This design was run with modified .lib files in place of the original ASAP7 PDK's. Gate delays, capacitances and power were changed (see the excerpt below), so these are not the results of the original ASAP7. The PDK's .lef, .gds and wire RC files are unchanged.

===== src/rtl/election_pkg.sv =====
// election_pkg: FSM state encoding and count-width helper for election_ctrl.
package election_pkg;
  typedef enum logic [1:0] {
    S_IDLE  = 2'd0,
    S_OPEN  = 2'd1,
    S_TALLY = 2'd2,
    S_DONE  = 2'd3
  } state_t;
  function automatic int cw(input int n);
    return $clog2(n + 1);
  endfunction
endpackage


===== src/rtl/vote_tally.sv =====
// vote_tally: combinational popcount of accepted yes ballots and of cast ballots, plus strict-majority compare.
module vote_tally #(
  parameter int N_VOTERS = 7,
  parameter int CW = 3
) (
  input  logic [N_VOTERS-1:0] i_ballot,
  input  logic [N_VOTERS-1:0] i_voted,
  output logic [CW-1:0]       o_yes,
  output logic [CW-1:0]       o_cast,
  output logic                o_majority
);
  always_comb begin
    o_yes = '0;
    o_cast = '0;
    for (int i = 0; i < N_VOTERS; i++) begin
      o_yes = o_yes + CW'(i_ballot[i] & i_voted[i]);
      o_cast = o_cast + CW'(i_voted[i]);
    end
    o_majority = int'(o_yes) > N_VOTERS / 2;
  end
endmodule


===== src/rtl/election_ctrl.sv =====
// election_ctrl: timed single-ballot voting session with strict-majority result.
// Define ELECTION_QUORUM_EN to force result=0 and raise no_quorum when fewer than QUORUM ballots are cast.
module election_ctrl
  import election_pkg::*;
#(
  parameter int N_VOTERS = 7,
  parameter int WINDOW = 16,
  parameter int QUORUM = 4,
  localparam int CW = cw(N_VOTERS),
  localparam int TW = $clog2(WINDOW + 1)
) (
  input  logic                clk,
  input  logic                rst,
  input  logic                start,
  input  logic [N_VOTERS-1:0] vote_valid,
  input  logic [N_VOTERS-1:0] vote_yes,
  output logic [N_VOTERS-1:0] voted,
  output logic                busy,
  output logic                result_valid,
  output logic                result,
  output logic [CW-1:0]       yes_count,
  output logic [CW-1:0]       cast_count,
  output logic                no_quorum
);
  state_t              r_state;
  logic [N_VOTERS-1:0] r_voted, r_ballot;
  logic [TW-1:0]       r_timer;
  logic                r_busy, r_valid, r_result, r_nq;
  logic [CW-1:0]       r_yes, r_cast;
  logic [N_VOTERS-1:0] w_acc, w_voted_nxt;
  logic [CW-1:0]       w_yes, w_cast;
  logic                w_maj;
  assign w_acc = vote_valid & ~r_voted;
  assign w_voted_nxt = r_voted | w_acc;
  vote_tally #(.N_VOTERS(N_VOTERS), .CW(CW)) u_tally (
    .i_ballot(r_ballot),
    .i_voted(r_voted),
    .o_yes(w_yes),
    .o_cast(w_cast),
    .o_majority(w_maj)
  );
  always_ff @(posedge clk) begin
    if (rst) begin
      r_state <= S_IDLE;
      r_voted <= '0;
      r_ballot <= '0;
      r_timer <= '0;
      r_busy <= 1'b0;
      r_valid <= 1'b0;
      r_result <= 1'b0;
      r_nq <= 1'b0;
      r_yes <= '0;
      r_cast <= '0;
    end else begin
      case (r_state)
        S_IDLE: if (start) begin
          r_voted <= '0;
          r_ballot <= '0;
          r_timer <= TW'(WINDOW - 1);
          r_busy <= 1'b1;
          r_result <= 1'b0;
          r_nq <= 1'b0;
          r_yes <= '0;
          r_cast <= '0;
          r_state <= S_OPEN;
        end
        S_OPEN: begin
          r_voted <= w_voted_nxt;
          r_ballot <= (r_ballot & ~w_acc) | (w_acc & vote_yes);
          if (r_timer == '0 || &w_voted_nxt) r_state <= S_TALLY;
          else r_timer <= r_timer - 1'b1;
        end
        S_TALLY: begin
          r_yes <= w_yes;
          r_cast <= w_cast;
`ifdef ELECTION_QUORUM_EN
          r_nq <= int'(w_cast) < QUORUM;
          r_result <= w_maj && !(int'(w_cast) < QUORUM);
`else
          r_result <= w_maj;
`endif
          r_valid <= 1'b1;
          r_state <= S_DONE;
        end
        S_DONE: begin
          r_valid <= 1'b0;
          r_busy <= 1'b0;
          r_state <= S_IDLE;
        end
        default: r_state <= S_IDLE;
      endcase
    end
  end
  assign voted = r_voted;
  assign busy = r_busy;
  assign result_valid = r_valid;
  assign result = r_result;
  assign yes_count = r_yes;
  assign cast_count = r_cast;
  assign no_quorum = r_nq;
endmodule


===== config.mk =====
export PLATFORM = asap7
export DESIGN_NAME = election_ctrl
export DESIGN_NICKNAME = d
export VERILOG_FILES = /design/src/rtl/election_pkg.sv /design/src/rtl/vote_tally.sv /design/src/rtl/election_ctrl.sv
export SDC_FILE = /design/constraint.sdc
export NUM_CORES = 1
export LEC_CHECK = 0
export BUFFER_PORTS_ARGS = -buffer_cell BUFx4_ASAP7_75t_R
export CAP_MARGIN = 20
export CORE_AREA = 1 1 9.8 10
export CORNER = WC
export CTS_CLUSTER_DIAMETER = 25
export CTS_CLUSTER_SIZE = 8
export DETAILED_ROUTE_END_ITERATION = 8
export DIE_AREA = 0 0 10.8 11
export GPL_TIMING_DRIVEN = 0
export PLACE_DENSITY_LB_ADDON = 0.3
export SLEW_MARGIN = 20
export SYNTH_ARGS = -nofsm -noshare
export SYNTH_HDL_FRONTEND = slang
export SYNTH_SLANG_ARGS = --single-unit
export WC_NLDM_LIB_FILES = /design/modified/asap7sc7p5t_AO_RVT_SS_nldm_211120.lib /design/modified/asap7sc7p5t_INVBUF_RVT_SS_nldm_220122.lib /design/modified/asap7sc7p5t_OA_RVT_SS_nldm_211120.lib /design/modified/asap7sc7p5t_SIMPLE_RVT_SS_nldm_211120.lib /design/modified/asap7sc7p5t_SEQ_RVT_SS_nldm_220123.lib

===== constraint.sdc =====
# times in ps, capacitances in fF
create_clock -name clk -period 1985 [get_ports clk]
set_input_delay 397 -clock clk [delete_from_list [all_inputs] [get_ports clk]]
set_output_delay 397 -clock clk [all_outputs]
set_load 5 [all_outputs]

===== asap7_excerpts/config.mk =====
# Some lines of asap7/config.mk
# A value set with ?= is a default, which the design's own settings replace.
export DONT_USE_CELLS          = *x1p*_ASAP7* *xp*_ASAP7*
export DONT_USE_CELLS          += SDF* ICG*
export IO_PLACER_H             ?= M4
export IO_PLACER_V             ?= M5
export MIN_ROUTING_LAYER       ?= M2
export MIN_CLK_ROUTING_LAYER   ?= M4
export MAX_ROUTING_LAYER       ?= M7

===== asap7_excerpts/tech.lef =====
# Some lines of asap7/lef/asap7_tech_1x_201209.lef
LAYER M2
  TYPE ROUTING ;
  DIRECTION HORIZONTAL ;
  WIDTH 0.018 ;
  PITCH 0.045 0.036 ;
END M2
LAYER M3
  TYPE ROUTING ;
  DIRECTION VERTICAL ;
  PITCH 0.036 ;
  WIDTH 0.018 ;
END M3
LAYER M4
  TYPE ROUTING ;
  DIRECTION HORIZONTAL ;
  PITCH 0.048 ;
  WIDTH 0.024 ;
END M4
LAYER M5
  TYPE ROUTING ;
  DIRECTION VERTICAL ;
  PITCH 0.048 ;
  WIDTH 0.024 ;
END M5
LAYER M6
  TYPE ROUTING ;
  DIRECTION HORIZONTAL ;
  PITCH 0.064 ;
  WIDTH 0.032 ;
END M6
LAYER M7
  TYPE ROUTING ;
  DIRECTION VERTICAL ;
  PITCH 0.064 ;
  WIDTH 0.032 ;
  TYPE ROUTING ;
  DIRECTION VERTICAL ;
END M7
# Some lines of asap7/lef/asap7sc7p5t_28_R_1x_220121a.lef
SITE asap7sc7p5t
  CLASS CORE ;
  SIZE 0.054 BY 0.270 ;
END asap7sc7p5t

===== asap7_excerpts/setRC.tcl =====
# Some lines of asap7/setRC.tcl
# Resistance in kohm and capacitance in fF, per um of wire. Final timing uses extracted values instead.
set_layer_rc -layer M2 -resistance 4.62311E-02 -capacitance 1.84542E-01
set_layer_rc -layer M3 -resistance 3.63251E-02 -capacitance 1.53955E-01
set_layer_rc -layer M4 -resistance 2.03083E-02 -capacitance 1.89434E-01
set_layer_rc -layer M5 -resistance 1.93005E-02 -capacitance 1.71593E-01
set_layer_rc -layer M6 -resistance 1.18619E-02 -capacitance 1.76146E-01
set_layer_rc -layer M7 -resistance 1.25311E-02 -capacitance 1.47030E-01
set_wire_rc -signal -resistance 3.23151E-02 -capacitance 1.73323E-01
set_wire_rc -clock -resistance 5.13971E-02 -capacitance 1.44549E-01

===== asap7_excerpts/modified/cells.lib =====
/* Modified .lib (not the original ASAP7 values) */
/* An excerpt, not the whole library; the values are the modified ones that the flow read. Cells:
   for some kinds of gate, the type with the most instances after synthesis of run 1. It also covers
   part of the worst setup path after synthesis of run 1. Some of that path's arcs have their delay
   table, with only the index points near the path's slews and loads. Where several tables fit an
   arc's edges, the slowest sets its delay; tables that set no delay on this path are left out. The
   other tables are samples, cut to their first index points. All files have the units and
   conditions of the first. Everything else is left out. */
/* /design/modified/asap7sc7p5t_AO_RVT_SS_nldm_211120.lib (modified) */
library (asap7sc7p5t_AO_RVT_SS_nldm_211120) {
  delay_model : table_lookup;
  capacitive_load_unit (1,ff);
  leakage_power_unit : "1pW";
  time_unit : "1ps";
  voltage_unit : "1V";
  input_threshold_pct_fall : 50;
  input_threshold_pct_rise : 50;
  nom_voltage : 0.63;
  output_threshold_pct_fall : 50;
  output_threshold_pct_rise : 50;
  slew_lower_threshold_pct_fall : 10;
  slew_lower_threshold_pct_rise : 10;
  slew_upper_threshold_pct_fall : 90;
  slew_upper_threshold_pct_rise : 90;
  lu_table_template (delay_template_7x7_x1) {
    variable_1 : input_net_transition;
    variable_2 : total_output_net_capacitance;
  }
  cell (AO21x1_ASAP7_75t_R) {
    area : 0.08748;
    leakage_power () {
      value : 861.608;
    }
    pin (Y) {
      direction : output;
      function : "(A1 * A2) + (B)";
      timing () {
        related_pin : "A1";
        timing_sense : positive_unate;
        timing_type : combinational;
        cell_rise (delay_template_7x7_x1) {
          index_1 ("5, 10");
          index_2 ("0.72, 1.44, 2.88");
          values ( \
            "25.5116, 30.9403, 40.9421", \
            "26.8171, 32.249, 42.2494" \
          );
        }
      }
    }
    pin (A1) {
      direction : input;
      capacitance : 0.499071;
    }
    pin (A2) {
      direction : input;
      capacitance : 0.512404;
    }
    pin (B) {
      direction : input;
      capacitance : 0.513267;
    }
  }
}
/* /design/modified/asap7sc7p5t_INVBUF_RVT_SS_nldm_220122.lib (modified) */
library (asap7sc7p5t_INVBUF_RVT_SS_nldm_211120) {
  lu_table_template (delay_template_7x7_x1) {
    variable_1 : input_net_transition;
    variable_2 : total_output_net_capacitance;
  }
  power_lut_template (power_template_7x7_x1) {
    variable_1 : input_transition_time;
    variable_2 : total_output_net_capacitance;
  }
  cell (BUFx2_ASAP7_75t_R) {
    area : 0.0729;
    leakage_power () {
      value : 716.642;
    }
    pin (Y) {
      direction : output;
      function : "A";
      timing () {
        related_pin : "A";
        timing_sense : positive_unate;
        timing_type : combinational;
        cell_rise (delay_template_7x7_x1) {
          index_1 ("5, 10, 20");
          index_2 ("1.44, 2.88, 5.76");
          values ( \
            "27.8241, 33.8635, 44.8766", \
            "29.9868, 36.0532, 46.953", \
            "34.0826, 40.0943, 51.1175" \
          );
        }
      }
      internal_power () {
        related_pin : "A";
        rise_power (power_template_7x7_x1) {
          index_1 ("5, 10");
          index_2 ("1.44, 2.88, 5.76");
          values ( \
            "0.130087, 0.136012, 0.140649", \
            "0.128289, 0.134016, 0.138702" \
          );
        }
      }
    }
    pin (A) {
      direction : input;
      capacitance : 0.511565;
    }
  }
  cell (INVx1_ASAP7_75t_R) {
    area : 0.04374;
    leakage_power () {
      value : 346.507;
    }
    pin (Y) {
      direction : output;
      function : "!A";
      timing () {
        related_pin : "A";
        timing_sense : negative_unate;
        timing_type : combinational;
        cell_fall (delay_template_7x7_x1) {
          index_1 ("40, 80, 160");
          index_2 ("0.72, 1.44, 2.88");
          values ( \
            "30.5369, 40.0069, 54.2711", \
            "41.1818, 54.8333, 74.8473", \
            "55.728, 74.5787, 102.157" \
          );
        }
      }
    }
    pin (A) {
      direction : input;
      capacitance : 0.509314;
    }
  }
}
/* /design/modified/asap7sc7p5t_OA_RVT_SS_nldm_211120.lib (modified) */
library (asap7sc7p5t_OA_RVT_SS_nldm_211120) {
  lu_table_template (delay_template_7x7_x1) {
    variable_1 : input_net_transition;
    variable_2 : total_output_net_capacitance;
  }
  cell (OA21x2_ASAP7_75t_R) {
    area : 0.10206;
    leakage_power () {
      value : 1672.11;
    }
    pin (Y) {
      direction : output;
      function : "(A1 * B) + (A2 * B)";
    }
    pin (A1) {
      direction : input;
      capacitance : 0.353973;
    }
    pin (A2) {
      direction : input;
      capacitance : 0.374618;
    }
    pin (B) {
      direction : input;
      capacitance : 0.36681;
    }
  }
  cell (OAI22x1_ASAP7_75t_R) {
    area : 0.1458;
    pin (Y) {
      direction : output;
      function : "(!A1 * !A2) + (!B1 * !B2)";
      timing () {
        related_pin : "A1";
        timing_sense : negative_unate;
        timing_type : combinational;
        when : "(!A2 * B1 * !B2)";
        cell_rise (delay_template_7x7_x1) {
          index_1 ("20, 40");
          index_2 ("0.72, 1.44, 2.88");
          values ( \
            "22.0212, 27.5931, 38.6346", \
            "26.5108, 32.9178, 44.1862" \
          );
        }
      }
    }
    pin (A1) {
      direction : input;
      capacitance : 0.680597;
    }
    pin (A2) {
      direction : input;
      capacitance : 0.776105;
    }
    pin (B1) {
      direction : input;
      capacitance : 0.62112;
    }
    pin (B2) {
      direction : input;
      capacitance : 0.716544;
    }
  }
}
/* /design/modified/asap7sc7p5t_SIMPLE_RVT_SS_nldm_211120.lib (modified) */
library (asap7sc7p5t_SIMPLE_RVT_SS_nldm_211120) {
  lu_table_template (delay_template_7x7_x1) {
    variable_1 : input_net_transition;
    variable_2 : total_output_net_capacitance;
  }
  power_lut_template (power_template_7x7_x1) {
    variable_1 : input_transition_time;
    variable_2 : total_output_net_capacitance;
  }
  cell (AND2x2_ASAP7_75t_R) {
    area : 0.08748;
    pin (Y) {
      direction : output;
      function : "(A * B)";
      timing () {
        related_pin : "B";
        timing_sense : positive_unate;
        timing_type : combinational;
        cell_rise (delay_template_7x7_x1) {
          index_1 ("20, 40, 80");
          index_2 ("1.44, 2.88");
          values ( \
            "53.8943, 63.1874", \
            "64.2134, 73.4686", \
            "79.3245, 88.8529" \
          );
        }
      }
    }
    pin (A) {
      direction : input;
      capacitance : 0.331147;
    }
    pin (B) {
      direction : input;
      capacitance : 0.362887;
    }
  }
  cell (AND3x1_ASAP7_75t_R) {
    area : 0.08748;
    leakage_power () {
      value : 663.432;
    }
    pin (Y) {
      direction : output;
      function : "(A * B * C)";
      internal_power () {
        related_pin : "C";
        rise_power (power_template_7x7_x1) {
          index_1 ("5, 10");
          index_2 ("0.72, 1.44, 2.88");
          values ( \
            "0.0993483, 0.10304, 0.106836", \
            "0.0969774, 0.100587, 0.104379" \
          );
        }
      }
    }
    pin (A) {
      direction : input;
      capacitance : 0.406014;
    }
    pin (B) {
      direction : input;
      capacitance : 0.378238;
    }
    pin (C) {
      direction : input;
      capacitance : 0.377654;
    }
  }
  cell (FAx1_ASAP7_75t_R) {
    area : 0.20412;
    leakage_power () {
      value : 1523.26;
    }
    pin (CON) {
      direction : output;
      function : "(!A * !B) + (!A * !CI) + (!B * !CI)";
      timing () {
        related_pin : "CI";
        timing_sense : negative_unate;
        timing_type : combinational;
        when : "(A * !B)";
        cell_fall (delay_template_7x7_x1) {
          index_1 ("10, 20, 40, 80");
          index_2 ("0.72, 1.44");
          values ( \
            "24.4294, 31.8085", \
            "28.1159, 35.4444", \
            "35.7983, 43.2321", \
            "47.331, 57.0204" \
          );
        }
      }
    }
    pin (SN) {
      direction : output;
      function : "(A * B * !CI) + (A * !B * CI) + (!A * B * CI) + (!A * !B * !CI)";
    }
    pin (A) {
      direction : input;
      capacitance : 1.66461;
    }
    pin (B) {
      direction : input;
      capacitance : 1.82137;
    }
    pin (CI) {
      direction : input;
      capacitance : 1.38214;
    }
  }
  cell (NAND2x1_ASAP7_75t_R) {
    area : 0.08748;
    leakage_power () {
      value : 448.756;
    }
    pin (Y) {
      direction : output;
      function : "(!A) + (!B)";
      timing () {
        related_pin : "A";
        timing_sense : negative_unate;
        timing_type : combinational;
        cell_rise (delay_template_7x7_x1) {
          index_1 ("5, 10");
          index_2 ("0.72, 1.44");
          values ( \
            "18.8702, 24.8537", \
            "20.943, 26.9779" \
          );
        }
      }
    }
    pin (A) {
      direction : input;
      capacitance : 0.712172;
    }
    pin (B) {
      direction : input;
      capacitance : 0.711822;
    }
  }
  cell (NOR2x1_ASAP7_75t_R) {
    area : 0.08748;
    leakage_power () {
      value : 500.436;
    }
    pin (Y) {
      direction : output;
      function : "(!A * !B)";
      timing () {
        related_pin : "A";
        timing_sense : negative_unate;
        timing_type : combinational;
        cell_rise (delay_template_7x7_x1) {
          index_1 ("5, 10");
          index_2 ("0.72, 1.44");
          values ( \
            "12.6897, 16.9213", \
            "14.1749, 18.4379" \
          );
        }
      }
    }
    pin (A) {
      direction : input;
      capacitance : 0.705154;
    }
    pin (B) {
      direction : input;
      capacitance : 0.716741;
    }
  }
  cell (OR2x2_ASAP7_75t_R) {
    area : 0.08748;
    leakage_power () {
      value : 1406.14;
    }
    pin (Y) {
      direction : output;
      function : "(A) + (B)";
    }
    pin (A) {
      direction : input;
      capacitance : 0.454113;
    }
    pin (B) {
      direction : input;
      capacitance : 0.467348;
    }
  }
  cell (OR2x4_ASAP7_75t_R) {
    area : 0.11664;
    pin (Y) {
      direction : output;
      function : "(A) + (B)";
      timing () {
        related_pin : "B";
        timing_sense : positive_unate;
        timing_type : combinational;
        cell_fall (delay_template_7x7_x1) {
          index_1 ("40, 80");
          index_2 ("2.88, 5.76");
          values ( \
            "85.1219, 94.0414", \
            "102.923, 111.791" \
          );
        }
      }
    }
    pin (A) {
      direction : input;
      capacitance : 0.452122;
    }
    pin (B) {
      direction : input;
      capacitance : 0.466876;
    }
  }
  cell (TIELOx1_ASAP7_75t_R) {
    area : 0.04374;
    leakage_power () {
      value : 1.01891;
    }
    pin (L) {
      direction : output;
      function : "0";
    }
  }
  cell (XNOR2x2_ASAP7_75t_R) {
    area : 0.16038;
    leakage_power () {
      value : 1443.18;
    }
    pin (Y) {
      direction : output;
      function : "(A * B) + (!A * !B)";
    }
    pin (A) {
      direction : input;
      capacitance : 0.947301;
    }
    pin (B) {
      direction : input;
      capacitance : 0.901731;
    }
  }
  cell (XOR2x2_ASAP7_75t_R) {
    area : 0.16038;
    pin (Y) {
      direction : output;
      function : "(A * !B) + (!A * B)";
      timing () {
        related_pin : "B";
        timing_sense : negative_unate;
        timing_type : combinational;
        when : "A";
        cell_rise (delay_template_7x7_x1) {
          index_1 ("80, 160, 320");
          index_2 ("1.44, 2.88");
          values ( \
            "118.725, 128.842", \
            "142.539, 152.771", \
            "174.988, 185.212" \
          );
        }
      }
    }
    pin (A) {
      direction : input;
      capacitance : 0.889618;
    }
    pin (B) {
      direction : input;
      capacitance : 0.946214;
    }
  }
}
/* /design/modified/asap7sc7p5t_SEQ_RVT_SS_nldm_220123.lib (modified) */
library (asap7sc7p5t_SEQ_RVT_SS_nldm_220123) {
  lu_table_template (delay_template_7x7) {
    variable_1 : input_net_transition;
    variable_2 : total_output_net_capacitance;
  }
  power_lut_template (passive_power_template_7x1) {
    variable_1 : input_transition_time;
  }
  cell (DFFHQNx1_ASAP7_75t_R) {
    area : 0.2916;
    leakage_power () {
      value : 1196.33;
    }
    pin (QN) {
      direction : output;
      function : "IQN";
      timing () {
        related_pin : "CLK";
        timing_sense : non_unate;
        timing_type : rising_edge;
        cell_fall (delay_template_7x7) {
          index_1 ("5, 10");
          index_2 ("5.76, 11.52");
          values ( \
            "114.837, 147.596", \
            "116.756, 149.51" \
          );
        }
      }
    }
    pin (CLK) {
      direction : input;
      capacitance : 0.415373;
      internal_power () {
        when : "(!D * !QN)";
        fall_power (passive_power_template_7x1) {
          index_1 ("5, 10");
          values ( \
            "0.473867, 0.471659" \
          );
        }
      }
    }
    pin (D) {
      direction : input;
      capacitance : 0.487995;
    }
    ff (IQN,IQNN) {
      clocked_on : "CLK";
      next_state : "!D";
    }
  }
}

Results with the modified .lib:
# == Cells and area after synthesis of run 1, for the excerpt's cell types ==
# synth_cells_by_type
lib_cell,count,area_um2
DFFHQNx1,29,8.456
BUFx2,24,1.750
INVx1,24,1.050
AND3x1,17,1.487
OA21x2,14,1.429
AO21x1,14,1.225
AND2x2,9,0.787
NOR2x1,9,0.787
FAx1,7,1.429
NAND2x1,7,0.612
OAI22x1,5,0.729
OR2x2,3,0.262
XNOR2x2,2,0.321
XOR2x2,1,0.160
OR2x4,1,0.117
TIELOx1,1,0.044
types not in the excerpt (21),45,5.380
all cells,212,26.025

# == Worst setup path after synthesis of run 1, arc by arc ==
# Ideal clock, no wire load.
# synth_launch
kind,register to register
launch_clock_arrival_ps,0.0
# synth_arcs
lib_cell,pins,edge_in_out,input_slew_ps,output_load_fF,cell_delay_ps,out_arrival_ps
DFFHQNx1,CLK -> QN,rise -> fall,0.0,6.38,116.4,116.4
XOR2x2,B -> Y,fall -> rise,91.6,1.38,121.7,238.2
FAx1,CI -> CON,rise -> fall,37.3,0.95,37.1,275.3
FAx1,CON -> SN,fall -> rise,64.4,0.51,34.1,309.4
INVx1,A -> Y,rise -> fall,63.3,1.38,47.7,357.1
FAx1,CI -> CON,fall -> rise,49.8,1.82,62.8,419.9
FAx1,CON -> SN,rise -> fall,105.1,1.28,48.3,468.1
OR2x4,B -> Y,fall -> fall,70.1,1.66,94.7,562.9
FAx1,A -> SN,fall -> rise,32.3,0.51,59.6,622.5
INVx1,A -> Y,rise -> fall,62.8,0.68,35.9,658.4
OAI22x1,A1 -> Y,fall -> rise,37.5,0.36,22.8,681.3
AND2x2,B -> Y,rise -> rise,44.9,0.49,59.9,741.2
# synth_capture
t_arrival_ps,741.2
required_time_ps,1953.5
slack_ps,1212.3

Results with the modified .lib:
==> flow_summary_export.csv, run 1 <==
group,metric,value,unit
clock_tree,cts_tree,"done",
final_layout,area_growth,21.5,%
final_layout,nNetsFinal,274,
worst_setup_path,reg2reg_depth,9,
timing,finalHoldViolations,0,
grt,grt_pass1_vias,1862,
worst_setup_path,setup.worst_path.class,"register to register",
synthesis,synth_compound_area_frac,0.257,
clock_tree,htree_levels,2,
worst_setup_path,start_kind,"register",
timing,clock.fmax,1.22,GHz
clock_tree,cts_resized,0,
worst_setup_path,cp_slowest_stage_delay,139,ps
drt,drc_errors,0,
power_and_ir_drop,peakVddDrop,0.000241,V
floorplan,core_area,77.9,um^2
synthesis,ys_seq_area_frac,0.325,
drt,vias,1923,
timing,fin_crit_sh,0.413,
timing,tightest_slew,158,ps
clock_tree,cts_buffers,5,
final_layout,postLayoutCoreUtil,0.406,
worst_setup_path,critical_path.max_fanout,8,
power_and_ir_drop,p_leak,206,nW
min_path,hold_path_end,"r_timer[3]$_SDFFE_PP0P_",
timing,rsz0062_at_grt,"false",
grt,grt_pass1_wl,861,um
final_layout,final_cell_area,31.6,um^2
final_layout,drive_gt1_frac,0.462,
timing,fin_skew,7.30,ps
clock_tree,root_buffer,"BUFx2",
timing,relSlewSlack,0.505,
min_path,hp-start,"r_timer[3]$_SDFFE_PP0P_",
drt,m2_length,211,um
timing,setup_tns,0,ps
floorplan,ios,34,
worst_setup_path,arrival,883,ps
placed_design,placed_area,31.1,um^2
drt,viasPerCell,6.07,
synthesis,synth_cells,212,
final_layout,final_common_cell,"BUFx4",
worst_setup_path,end_kind,"register",
synthesis,yosys_register_bits,29,
clock_tree,clk-insertion-delay-late,85,ps
synthesis,synth_nets,236,
timing,setup_viol,0,
synthesis,synthXorXnorAreaFrac,0.0185,
synthesis,avgSynthCellArea,0.123,um^2
floorplan,fp.dieArea,119,um^2
synthesis,synth_comb_area_leader,"compound AO/OA/AOI/OAI gates",
job,cap_violations,0,
worst_setup_path,reg2reg_to,"cast_count[1]$_SDFFE_PP0P_",
clock_tree,cts_sinks,29,
drt,ant_nets,0,
floorplan,initial_core_util,0.334,
synthesis,syn_area,26.0,um^2
timing,finalCriticalPeriod,820,ps
clock_tree,ctsLongestPathBuffers,2,
worst_setup_path,critical_path.slowest_cell,"DFFHQNx1",
synthesis,synth_cell_types,37,
drt,wl_m4,36,um
grt,grt.total_usage,0.0579,
grt,grt_max_degree,11,
final_layout,nFillCells,423,
final_layout,mostFrequentLayoutCells,"BUFx4 (31), BUFx2 (29), DFFHQNx1 (29)",
placed_design,gp_congestion,0.548,
min_path,hp-class,"register to register",
grt,gr-total-overflow,0,
worst_setup_path,crit_top_cell,"FAx1",
min_path,min_delay_path_depth,1,
final_layout,diodes,0,
drt,firstDrtPassIters,3,
worst_setup_path,reg2reg_slack,1165,ps
floorplan,die_y,11,um
run_status,status,"completed",
synthesis,yosysWarnings,1,
worst_setup_path,worstPathCellList,"XOR2x2, FAx1, INVx1, FAx1, OR2x4, FAx1, INVx1, OAI22x1, AND2x2",
synthesis,synthAdderAreaFrac,0.0549,
clock_tree,postCtsHoldBufs,0,
drt,route.m3.wl,260,um
drt,wl_per_cell,1.68,um
worst_setup_path,worstPathRequired,2048,ps
synthesis,yosys.area_share.simple,0.193,
floorplan,num_rows,33,
placed_design,dp_hpwl,408,um
floorplan,die_w,10.8,um
clock_tree,cts_setup_buffers,0,
timing,final_max_slew_viol_count,0,
worst_setup_path,r2r_start,"voted[0]$_SDFFE_PP0P_",
power_and_ir_drop,p_per_area,1090,nW/um^2
drt,wl,531,um
clock_tree,clkTransAtPathRegs,44,ps
drt,drt_iter0_drc,57,
placed_design,port_buffers,31,
drt,top_layer_used,"M5",
[metrics by stage]
| stage | total power (W) | setup slack (ps) | hold WS [ps] | std cells |
|---|---|---|---|---|
| after floorplan | 0.0000262 | 1212 | 92.9 | 212 |
| after detailed placement | 0.0000285 | 1169 | 99.7 | 309 |
| final | 0.0000343 | 1165 | 100 | 317 |
| after CTS | 0.0000346 | 1161 | 101 | 317 |
| after global placement | 0.0000284 | 1176 | 100 | 309 |
| after global routing | 0.0000356 | 1125 | 104 | 317 |
[layer usage]
layer | vias to the layer above | track usage
M7 | - | 0
M2 | 1051 | 0.127
M4 | 29 | 0.0207
M6 | 0 | 0
M1 | 750 | -
M5 | 0 | 0.0182
M3 | 93 | 0.116
[logic make-up (layout without fill, tap and decap cells)]
| kind of cell | Yosys count | count (layout) |
|---|---|---|
| buffers and inverters | 59 | 98 |
| AOI/OAI and AO/OA | 58 | 58 |
| and+or+nand+nor | 55 | 55 |
| DFF | 29 | 29 |
| adders and majority gates | 7 | 7 |
| xor gates and xnor gates | 3 | 3 |
| other | 1 | 1 |
[registers in the layout, indices dropped and copies added, names as in the netlist]
signal	flops
r_ballot	7
voted	7
busy	1
cast_count	3
r_timer	5
result_valid	1
yes_count	2
result	1
r_state	2
[where the power goes]
group          switching, W  internal, W    total, W  leakage [nW]
registers        0.00000108    0.0000157   0.0000168          29.2
clock network    0.00000432   0.00000215  0.00000647          2.31
logic            0.00000477   0.00000612   0.0000111           174
total             0.0000102    0.0000239   0.0000343           206
[area by class of cell]
type	count	area (um^2)	area share
multi-input cells	123	13.6	0.431
flip-flops and latches	29	8.46	0.268
repair buffers	31	3.16	0.100
plain buffers	27	2.16	0.0683
well taps	66	1.92	0.0609
inverters	32	1.74	0.0549
clock buffers	5	0.365	0.0115
clock inverters	3	0.131	0.00415
tie cells	1	0.0437	0.00138
[cell usage after synthesis, drive strengths merged]
cell | instances | area [um^2]
INV | 32 | 1.74
DFFHQN | 29 | 8.46
BUF | 27 | 2.16
AND3 | 17 | 1.49
AO21 | 14 | 1.22
OA21 | 14 | 1.43
AND2 | 9 | 0.787
AOI21 | 9 | 1.05
NOR2 | 9 | 0.787
OA211 | 9 | 1.05
FA | 7 | 1.43
NAND2 | 7 | 0.612
OAI22 | 5 | 0.729
OR2 | 4 | 0.379
AND4 | 3 | 0.335
OR3 | 3 | 0.262
OA22 | 2 | 0.292
XNOR2 | 2 | 0.321
AO22 | 1 | 0.131
AO31 | 1 | 0.233
AOI211 | 1 | 0.175
AOI221 | 1 | 0.204
NAND3 | 1 | 0.160
OA222 | 1 | 0.175
OR4 | 1 | 0.102
OR5 | 1 | 0.117
TIELO | 1 | 0.0437
XOR2 | 1 | 0.160
[worst max-delay path, delay by kind of cell, from the launching register on]
kind / cells / cell delay [ps]
buffers and inverters: 2 / 88
adders and majority gates: 3 / 253
and+or+nand+nor: 2 / 166
DFF: 1 / 139
AOI/OAI and AO/OA: 1 / 25
xor gates and xnor gates: 1 / 127
[worst max-delay path by stage]
stage | from | end | slack (ps)
floorplan | voted[0]$_SDFFE_PP0P_ | cast_count[1]$_SDFFE_PP0P_ | 1212
global placement | voted[0]$_SDFFE_PP0P_ | cast_count[1]$_SDFFE_PP0P_ | 1176
detailed placement | voted[0]$_SDFFE_PP0P_ | cast_count[1]$_SDFFE_PP0P_ | 1169
CTS | voted[0]$_SDFFE_PP0P_ | cast_count[1]$_SDFFE_PP0P_ | 1161
global route | voted[0]$_SDFFE_PP0P_ | yes_count[1]$_SDFFE_PP0P_ | 1125
finish | voted[0]$_SDFFE_PP0P_ | cast_count[1]$_SDFFE_PP0P_ | 1165
Note: power is estimated with default switching activity, not from simulation.
==> run 2: changes to the inputs <==
==> constraint.sdc (replaced) <==
# times in ps, capacitances in fF
create_clock -name clk -period 810 [get_ports clk]
set_input_delay 162 -clock clk [delete_from_list [all_inputs] [get_ports clk]]
set_output_delay 162 -clock clk [all_outputs]
set_load 5 [all_outputs]
Results with the modified .lib:
==> run 2 against run 1 <==
  * Core utilization increased by 0.41 points
  * Largest power group unchanged
  * Clock skew decreased by 0.39 ps
  * First-iteration DRC count unchanged
  * Non-clock buffer count increased by 4
  * Sequential power increased by 140%
  * Critical path depth unchanged
  * Global-route usage about the same
  * Power increased by 150%
==> flow_summary_export.csv, run 2 (synthesized netlist as in run 1, its figures left out) <==
group,metric,value,unit
worst_setup_path,end_kind,"register",
final_layout,final_cell_count_no_fill,321,
final_layout,drive_gt1_frac,0.478,
timing,setup_tns,0,ps
floorplan,initial_core_util,0.334,
floorplan,core_area,77.9,um^2
min_path,hp-start,"r_timer[3]$_SDFFE_PP0P_",
power_and_ir_drop,p_per_area,2640,nW/um^2
worst_setup_path,start_kind,"register",
timing,fin_skew,6.91,ps
drt,vias,1947,
drt,drc_errors,0,
floorplan,ios,34,
min_path,hp-class,"register to register",
clock_tree,cts_sinks,29,
worst_setup_path,arrival,839,ps
timing,setup_viol,0,
grt,grt_pass1_vias,1873,
min_path,min_delay_path_depth,1,
worst_setup_path,reg2reg_to,"cast_count[1]$_SDFFE_PP0P_",
timing,relSlewSlack,0.490,
drt,firstDrtPassIters,4,
power_and_ir_drop,fin_total_pwr,0.0000844,W
final_layout,final_cell_area,31.9,um^2
clock_tree,clk-insertion-delay-late,84,ps
final_layout,mostFrequentLayoutCells,"BUFx2 (33), BUFx4 (31), INVx1 (27), DFFHQNx1 (27), AND3x1 (17)",
worst_setup_path,reg2reg_slack,33,ps
placed_design,dp_hpwl,408,um
clock_tree,ctsLongestPathBuffers,2,
run_status,status,"completed",
timing,finalHoldViolations,0,
final_layout,final_common_cell,"BUFx2",
job,cap_violations,0,
grt,gr-total-overflow,0,
grt,grt_pass1_wl,868,um
clock_tree,htree_levels,2,
final_layout,diodes,0,
clock_tree,root_buffer,"BUFx2",
worst_setup_path,worstPathRequired,872,ps
clock_tree,clkTransAtPathRegs,48,ps
timing,tightest_slew,163,ps
final_layout,area_growth,22.7,%
drt,drt_iter0_drc,57,
drt,ant_nets,0,
timing,rsz0062_at_grt,"false",
drt,viasPerCell,6.07,
power_and_ir_drop,peakVddDrop,0.000592,V
timing,fin_crit_sh,0.959,
placed_design,gp_congestion,0.548,
clock_tree,cts_buffers,5,
placed_design,port_buffers,31,
placed_design,dp_cells,309,
drt,wl,536,um
floorplan,die_y,11,um
worst_setup_path,critical_path.max_fanout,6,
timing,finalCriticalPeriod,777,ps
grt,grt_max_degree,11,
placed_design,placed_area,31.1,um^2
floorplan,die_w,10.8,um
timing,clock.fmax,1.29,GHz
final_layout,nNetsFinal,278,
clock_tree,postCtsHoldBufs,0,
floorplan,num_rows,33,
worst_setup_path,reg2reg_depth,9,
drt,wl_per_cell,1.67,um
min_path,hold_path_end,"r_timer[3]$_SDFFE_PP0P_",
timing,whs,99.7,ps
power_and_ir_drop,p_leak,208,nW
timing,final_max_slew_viol_count,0,
worst_setup_path,setup.worst_path.class,"register to register",
clock_tree,cts_tree,"done",
floorplan,fp.dieArea,119,um^2
grt,grt.total_usage,0.0583,
worst_setup_path,r2r_start,"voted[1]$_SDFFE_PP0P_",
[run 2: cell types whose count changed in the layout (fill, tap and decap cells not counted), sizes merged]
| cell | before | now |
|---|---|---|
| BUF | 63 | 67 |
[run 2: how the worst max path moves through the flow]
stage / start / end / slack (ps) / cells past startpoint
2_1_floorplan: voted[0]$_SDFFE_PP0P_ / cast_count[1]$_SDFFE_PP0P_ / 37 / 9
5_1_grt: voted[1]$_SDFFE_PP0P_ / cast_count[1]$_SDFFE_PP0P_ / 1 / 9
3_3_place_gp: voted[0]$_SDFFE_PP0P_ / cast_count[1]$_SDFFE_PP0P_ / 0.6 / 9
4_1_cts: voted[3]$_SDFFE_PP0P_ / yes_count[1]$_SDFFE_PP0P_ / 4 / 10
6_report: voted[1]$_SDFFE_PP0P_ / cast_count[1]$_SDFFE_PP0P_ / 33 / 9
3_5_place_dp: voted[0]$_SDFFE_PP0P_ / cast_count[1]$_SDFFE_PP0P_ / -6 / 9
[run 2: power breakdown]
group	total (W)	leakage, nW	internal (W)	switching [W]
clock	0.0000158	2.31	0.00000526	0.0000106
sequential	0.0000410	29.5	0.0000385	0.00000249
combinational	0.0000276	176	0.0000154	0.0000120
total	0.0000844	208	0.0000592	0.0000251
[run 2: critical path: stages (launching register included)]
cell,delay (ps)
DFFHQNx1,121
XOR2x2,118
FAx1,70
INVx1,51
FAx1,110
OR2x4,90
FAx1,66
INVx1,39
OAI22x1,25
AND2x2,63
[run 2: area by class of cell]
class / count / area, um^2
multi-input combinational: 123 / 13.6
buffer: 27 / 2.16
fill: 428 / 46.0
tie: 1 / 0.0437
clock buffer: 5 / 0.365
sequential: 29 / 8.49
tap: 66 / 1.92
timing repair buffer: 35 / 3.46
clock inverter: 3 / 0.131
inverter: 32 / 1.74
[run 2: metal layers]
| metal | track usage | wire (um) | up-vias | share of wire |
|---|---|---|---|---|
| M2 | 0.128 | 216 | 1070 | 0.40 |
| M5 | 0.0182 | 22 | 0 | 0.041 |
| M1 | - | - | 758 | - |
| M4 | 0.0207 | 35 | 29 | 0.065 |
| M6 | 0 | 0 | 0 | 0 |
| M3 | 0.117 | 262 | 90 | 0.49 |
| M7 | 0 | 0 | - | 0 |
[run 2: per-stage QoR]
step                      utilization  setup slack [ps]
final                           0.410              32.9
after global routing            0.410              1.20
after CTS                       0.408              4.34
after detailed placement        0.399             -6.13
after global placement          0.399             0.551
after floorplan                     -              37.3
[run 2: repair_timing]
action                                  CTS  global route
pin swaps                                 0             6
setup buffers                             2             2
gates resized for setup                   1             1
endpoints found under the setup margin    2             3
==> run 3: changes to the inputs <==
--- a/config.mk
+++ b/config.mk
@@ -7,12 +7,12 @@
 export LEC_CHECK = 0
 export BUFFER_PORTS_ARGS = -buffer_cell BUFx4_ASAP7_75t_R
 export CAP_MARGIN = 20
-export CORE_AREA = 1 1 9.8 10
+export CORE_AREA = 1 1 8 8.2
 export CORNER = WC
 export CTS_CLUSTER_DIAMETER = 25
 export CTS_CLUSTER_SIZE = 8
 export DETAILED_ROUTE_END_ITERATION = 8
-export DIE_AREA = 0 0 10.8 11
+export DIE_AREA = 0 0 9 9.2
 export GPL_TIMING_DRIVEN = 0
 export PLACE_DENSITY_LB_ADDON = 0.3
 export SLEW_MARGIN = 20
Results with the modified .lib:
==> run 3 against run 2 <==
  * Non-clock buffer count rose by 1
  * Count of clock-buffer cells in the layout rose by 2
  * Routed wire length fell by 6.2%
  * Clock power rose by 49%
  * Core utilization rose by 24 points
  * Sequential power barely moved
  * Register-to-register slack improved by 10 ps
  * Maximum frequency rose by 1.4%
  * Via count fell by 3.2%
  * Cell area barely moved
  * Largest power group unchanged
==> flow_summary_export.csv, run 3 (synthesized netlist as in run 1, its figures left out) <==
group,metric,value,unit
timing,finalHoldViolations,0,
final_layout,area_growth,22.6,%
clock_tree,root_buffer,"BUFx2",
worst_setup_path,worstSetupStartpoint,"voted[1]$_SDFFE_PP0P_",
clock_tree,cts_buffers,5,
floorplan,core_area,48.9,um^2
job,cap_violations,0,
final_layout,nNetsFinal,279,
clock_tree,postCtsHoldBufs,0,
worst_setup_path,critical_path.max_fanout,5,
drt,vias,1884,
timing,clock.fmax,1.30,GHz
placed_design,dp_hpwl,382,um
final_layout,seq_area,8.47,um^2
drt,drt_iter0_drc,31,
drt,wl,503,um
floorplan,die_w,9,um
drt,ant_nets,0,
power_and_ir_drop,peakVddDrop,0.000779,V
final_layout,final_cell_count_no_fill,308,
worst_setup_path,setup.worst_path.class,"register to register",
clock_tree,cts_tree,"done",
clock_tree,htree_levels,2,
min_path,hp-class,"register to register",
grt,grt_max_degree,11,
worst_setup_path,start_kind,"register",
placed_design,gp_congestion,0.514,
final_layout,final_common_cell,"BUFx2",
floorplan,initial_core_util,0.532,
placed_design,dp_cells,295,
floorplan,die_y,9.20,um
timing,final_max_slew_viol_count,0,
worst_setup_path,reg2reg_to,"cast_count[1]$_SDFFE_PP0P_",
final_layout,postLayoutCoreUtil,0.652,
timing,tightest_slew,161,ps
placed_design,port_buffers,31,
timing,fin_skew,7.58,ps
worst_setup_path,end_kind,"register",
clock_tree,cts_sinks,29,
drt,viasPerCell,6.12,
run_status,status,"completed",
timing,rsz0062_at_grt,"false",
final_layout,mostFrequentLayoutCells,"BUFx2 (34), BUFx4 (31), DFFHQNx1 (28)",
power_and_ir_drop,p_per_area,2890,nW/um^2
clock_tree,clkTransAtPathRegs,47,ps
worst_setup_path,arrival,831,ps
worst_setup_path,worstPathCellList,"XOR2x2, FAx1, INVx1, FAx1, OR2x4, FAx1, INVx1, OAI22x1, AND2x2",
worst_setup_path,crit_top_cell,"FAx1",
worst_setup_path,cp_top_family,"adder cells",
grt,grt_pass1_wl,805,um
floorplan,ios,34,
drt,drc_errors,0,
power_and_ir_drop,p_leak,211,nW
timing,fin_crit_sh,0.947,
min_path,min_delay_path_depth,1,
clock_tree,ctsLongestPathBuffers,2,
timing,setup_viol,0,
worst_setup_path,reg2reg_slack,43,ps
worst_setup_path,critical_path.slowest_cell,"DFFHQNx1",
grt,grt_pass1_vias,1765,
timing,relSlewSlack,0.498,
final_layout,nFillCells,276,
worst_setup_path,worstPathRequired,874,ps
worst_setup_path,cp.depth,9,
drt,firstDrtPassIters,3,
final_layout,multiInputGateArea,13.6,um^2
worst_setup_path,timing.critical_path.to,"cast_count[1]$_SDFFE_PP0P_",
drt,wl_per_cell,1.63,um
final_layout,diodes,0,
final_layout,drive_gt1_frac,0.484,
worst_setup_path,cp_slowest_stage_delay,117,ps
clock_tree,clk-insertion-delay-late,86,ps
worst_setup_path,cp_num_buf_inv,2,
worst_setup_path,r2r_start,"voted[1]$_SDFFE_PP0P_",
worst_setup_path,reg2reg_depth,9,
grt,gr-total-overflow,0,
grt,grt.total_usage,0.0786,
timing,finalCriticalPeriod,767,ps
min_path,hp-start,"r_timer[3]$_SDFFE_PP0P_",
floorplan,num_rows,26,
floorplan,fp.dieArea,82.8,um^2
## run 3: changes by cell type in the layout (fill, tap and decap cells not counted), sizes merged
cell | before | now
BUF | 67 | 70
INV | 35 | 33
## run 3: per-layer routing
layer / vias up / wire, um / GRT usage / part of all wire
M1: 760 / - / - / -
M2: 970 / 194 / 0.179 / 0.39
M3: 131 / 235 / 0.149 / 0.47
M4: 23 / 55 / 0.0306 / 0.11
M5: 0 / 17 / 0.0264 / 0.034
M6: 0 / 0 / 0 / 0
M7: - / 0 / 0 / 0
## run 3: how the worst min path moves through the flow
stage | slack [ps] | end
4_1_cts | 101 | r_timer[3]$_SDFFE_PP0P_
5_1_grt | 102 | voted[0]$_SDFFE_PP0P_
6_report | 101 | r_timer[3]$_SDFFE_PP0P_
2_1_floorplan | 93 | r_timer[3]$_SDFFE_PP0P_
3_5_place_dp | 99 | r_timer[3]$_SDFFE_PP0P_
3_3_place_gp | 99 | r_timer[3]$_SDFFE_PP0P_
## run 3: worst reg2reg max path: stages (launching register included)
cell and delay (ps):
DFFHQNx1 117, XOR2x2 115, FAx1 72, INVx1 54, FAx1 112, OR2x4 89
FAx1 67, INVx1 39, OAI22x1 24, AND2x2 59
## run 3: stage by stage
stage	cell area [um^2]	power, W	setup TNS [ps]	worst slack (ps)	hold WS, ps
floorplan	26.0	0.0000639	0	37.3	92.9
global placement	30.7	0.0000690	-10.3	-9.54	99.0
detailed placement	30.7	0.0000693	-24.6	-12.4	99.5
CTS	31.8	0.0000919	-1.51	-1.51	101
global route	31.9	0.0000945	0	0.215	102
finish	31.9	0.0000921	0	43.3	101
## run 3: area by class of cell
cell class	instances	area share
multi-input cells	123	0.427
flip-flops and latches	29	0.266
repair buffers	36	0.111
plain buffers	27	0.0676
inverters	32	0.0544
well taps	52	0.0475
clock buffers	7	0.0242
clock inverters	1	0.00137
tie cells	1	0.00137
## run 3: where the power goes
group	switching, W	leakage, nW	total, W	internal, W
Combinational	0.0000120	177	0.0000276	0.0000155
Clock	0.0000110	5.19	0.0000236	0.0000125
Sequential	0.00000242	29.4	0.0000409	0.0000384
## run 3: what timing repair did
item / 4_1_cts / 5_1_grt
gates resized for setup: 1 / 0
pin swaps: 1 / 10
setup buffers: 3 / 2
endpoints found under the setup margin: 3 / 3
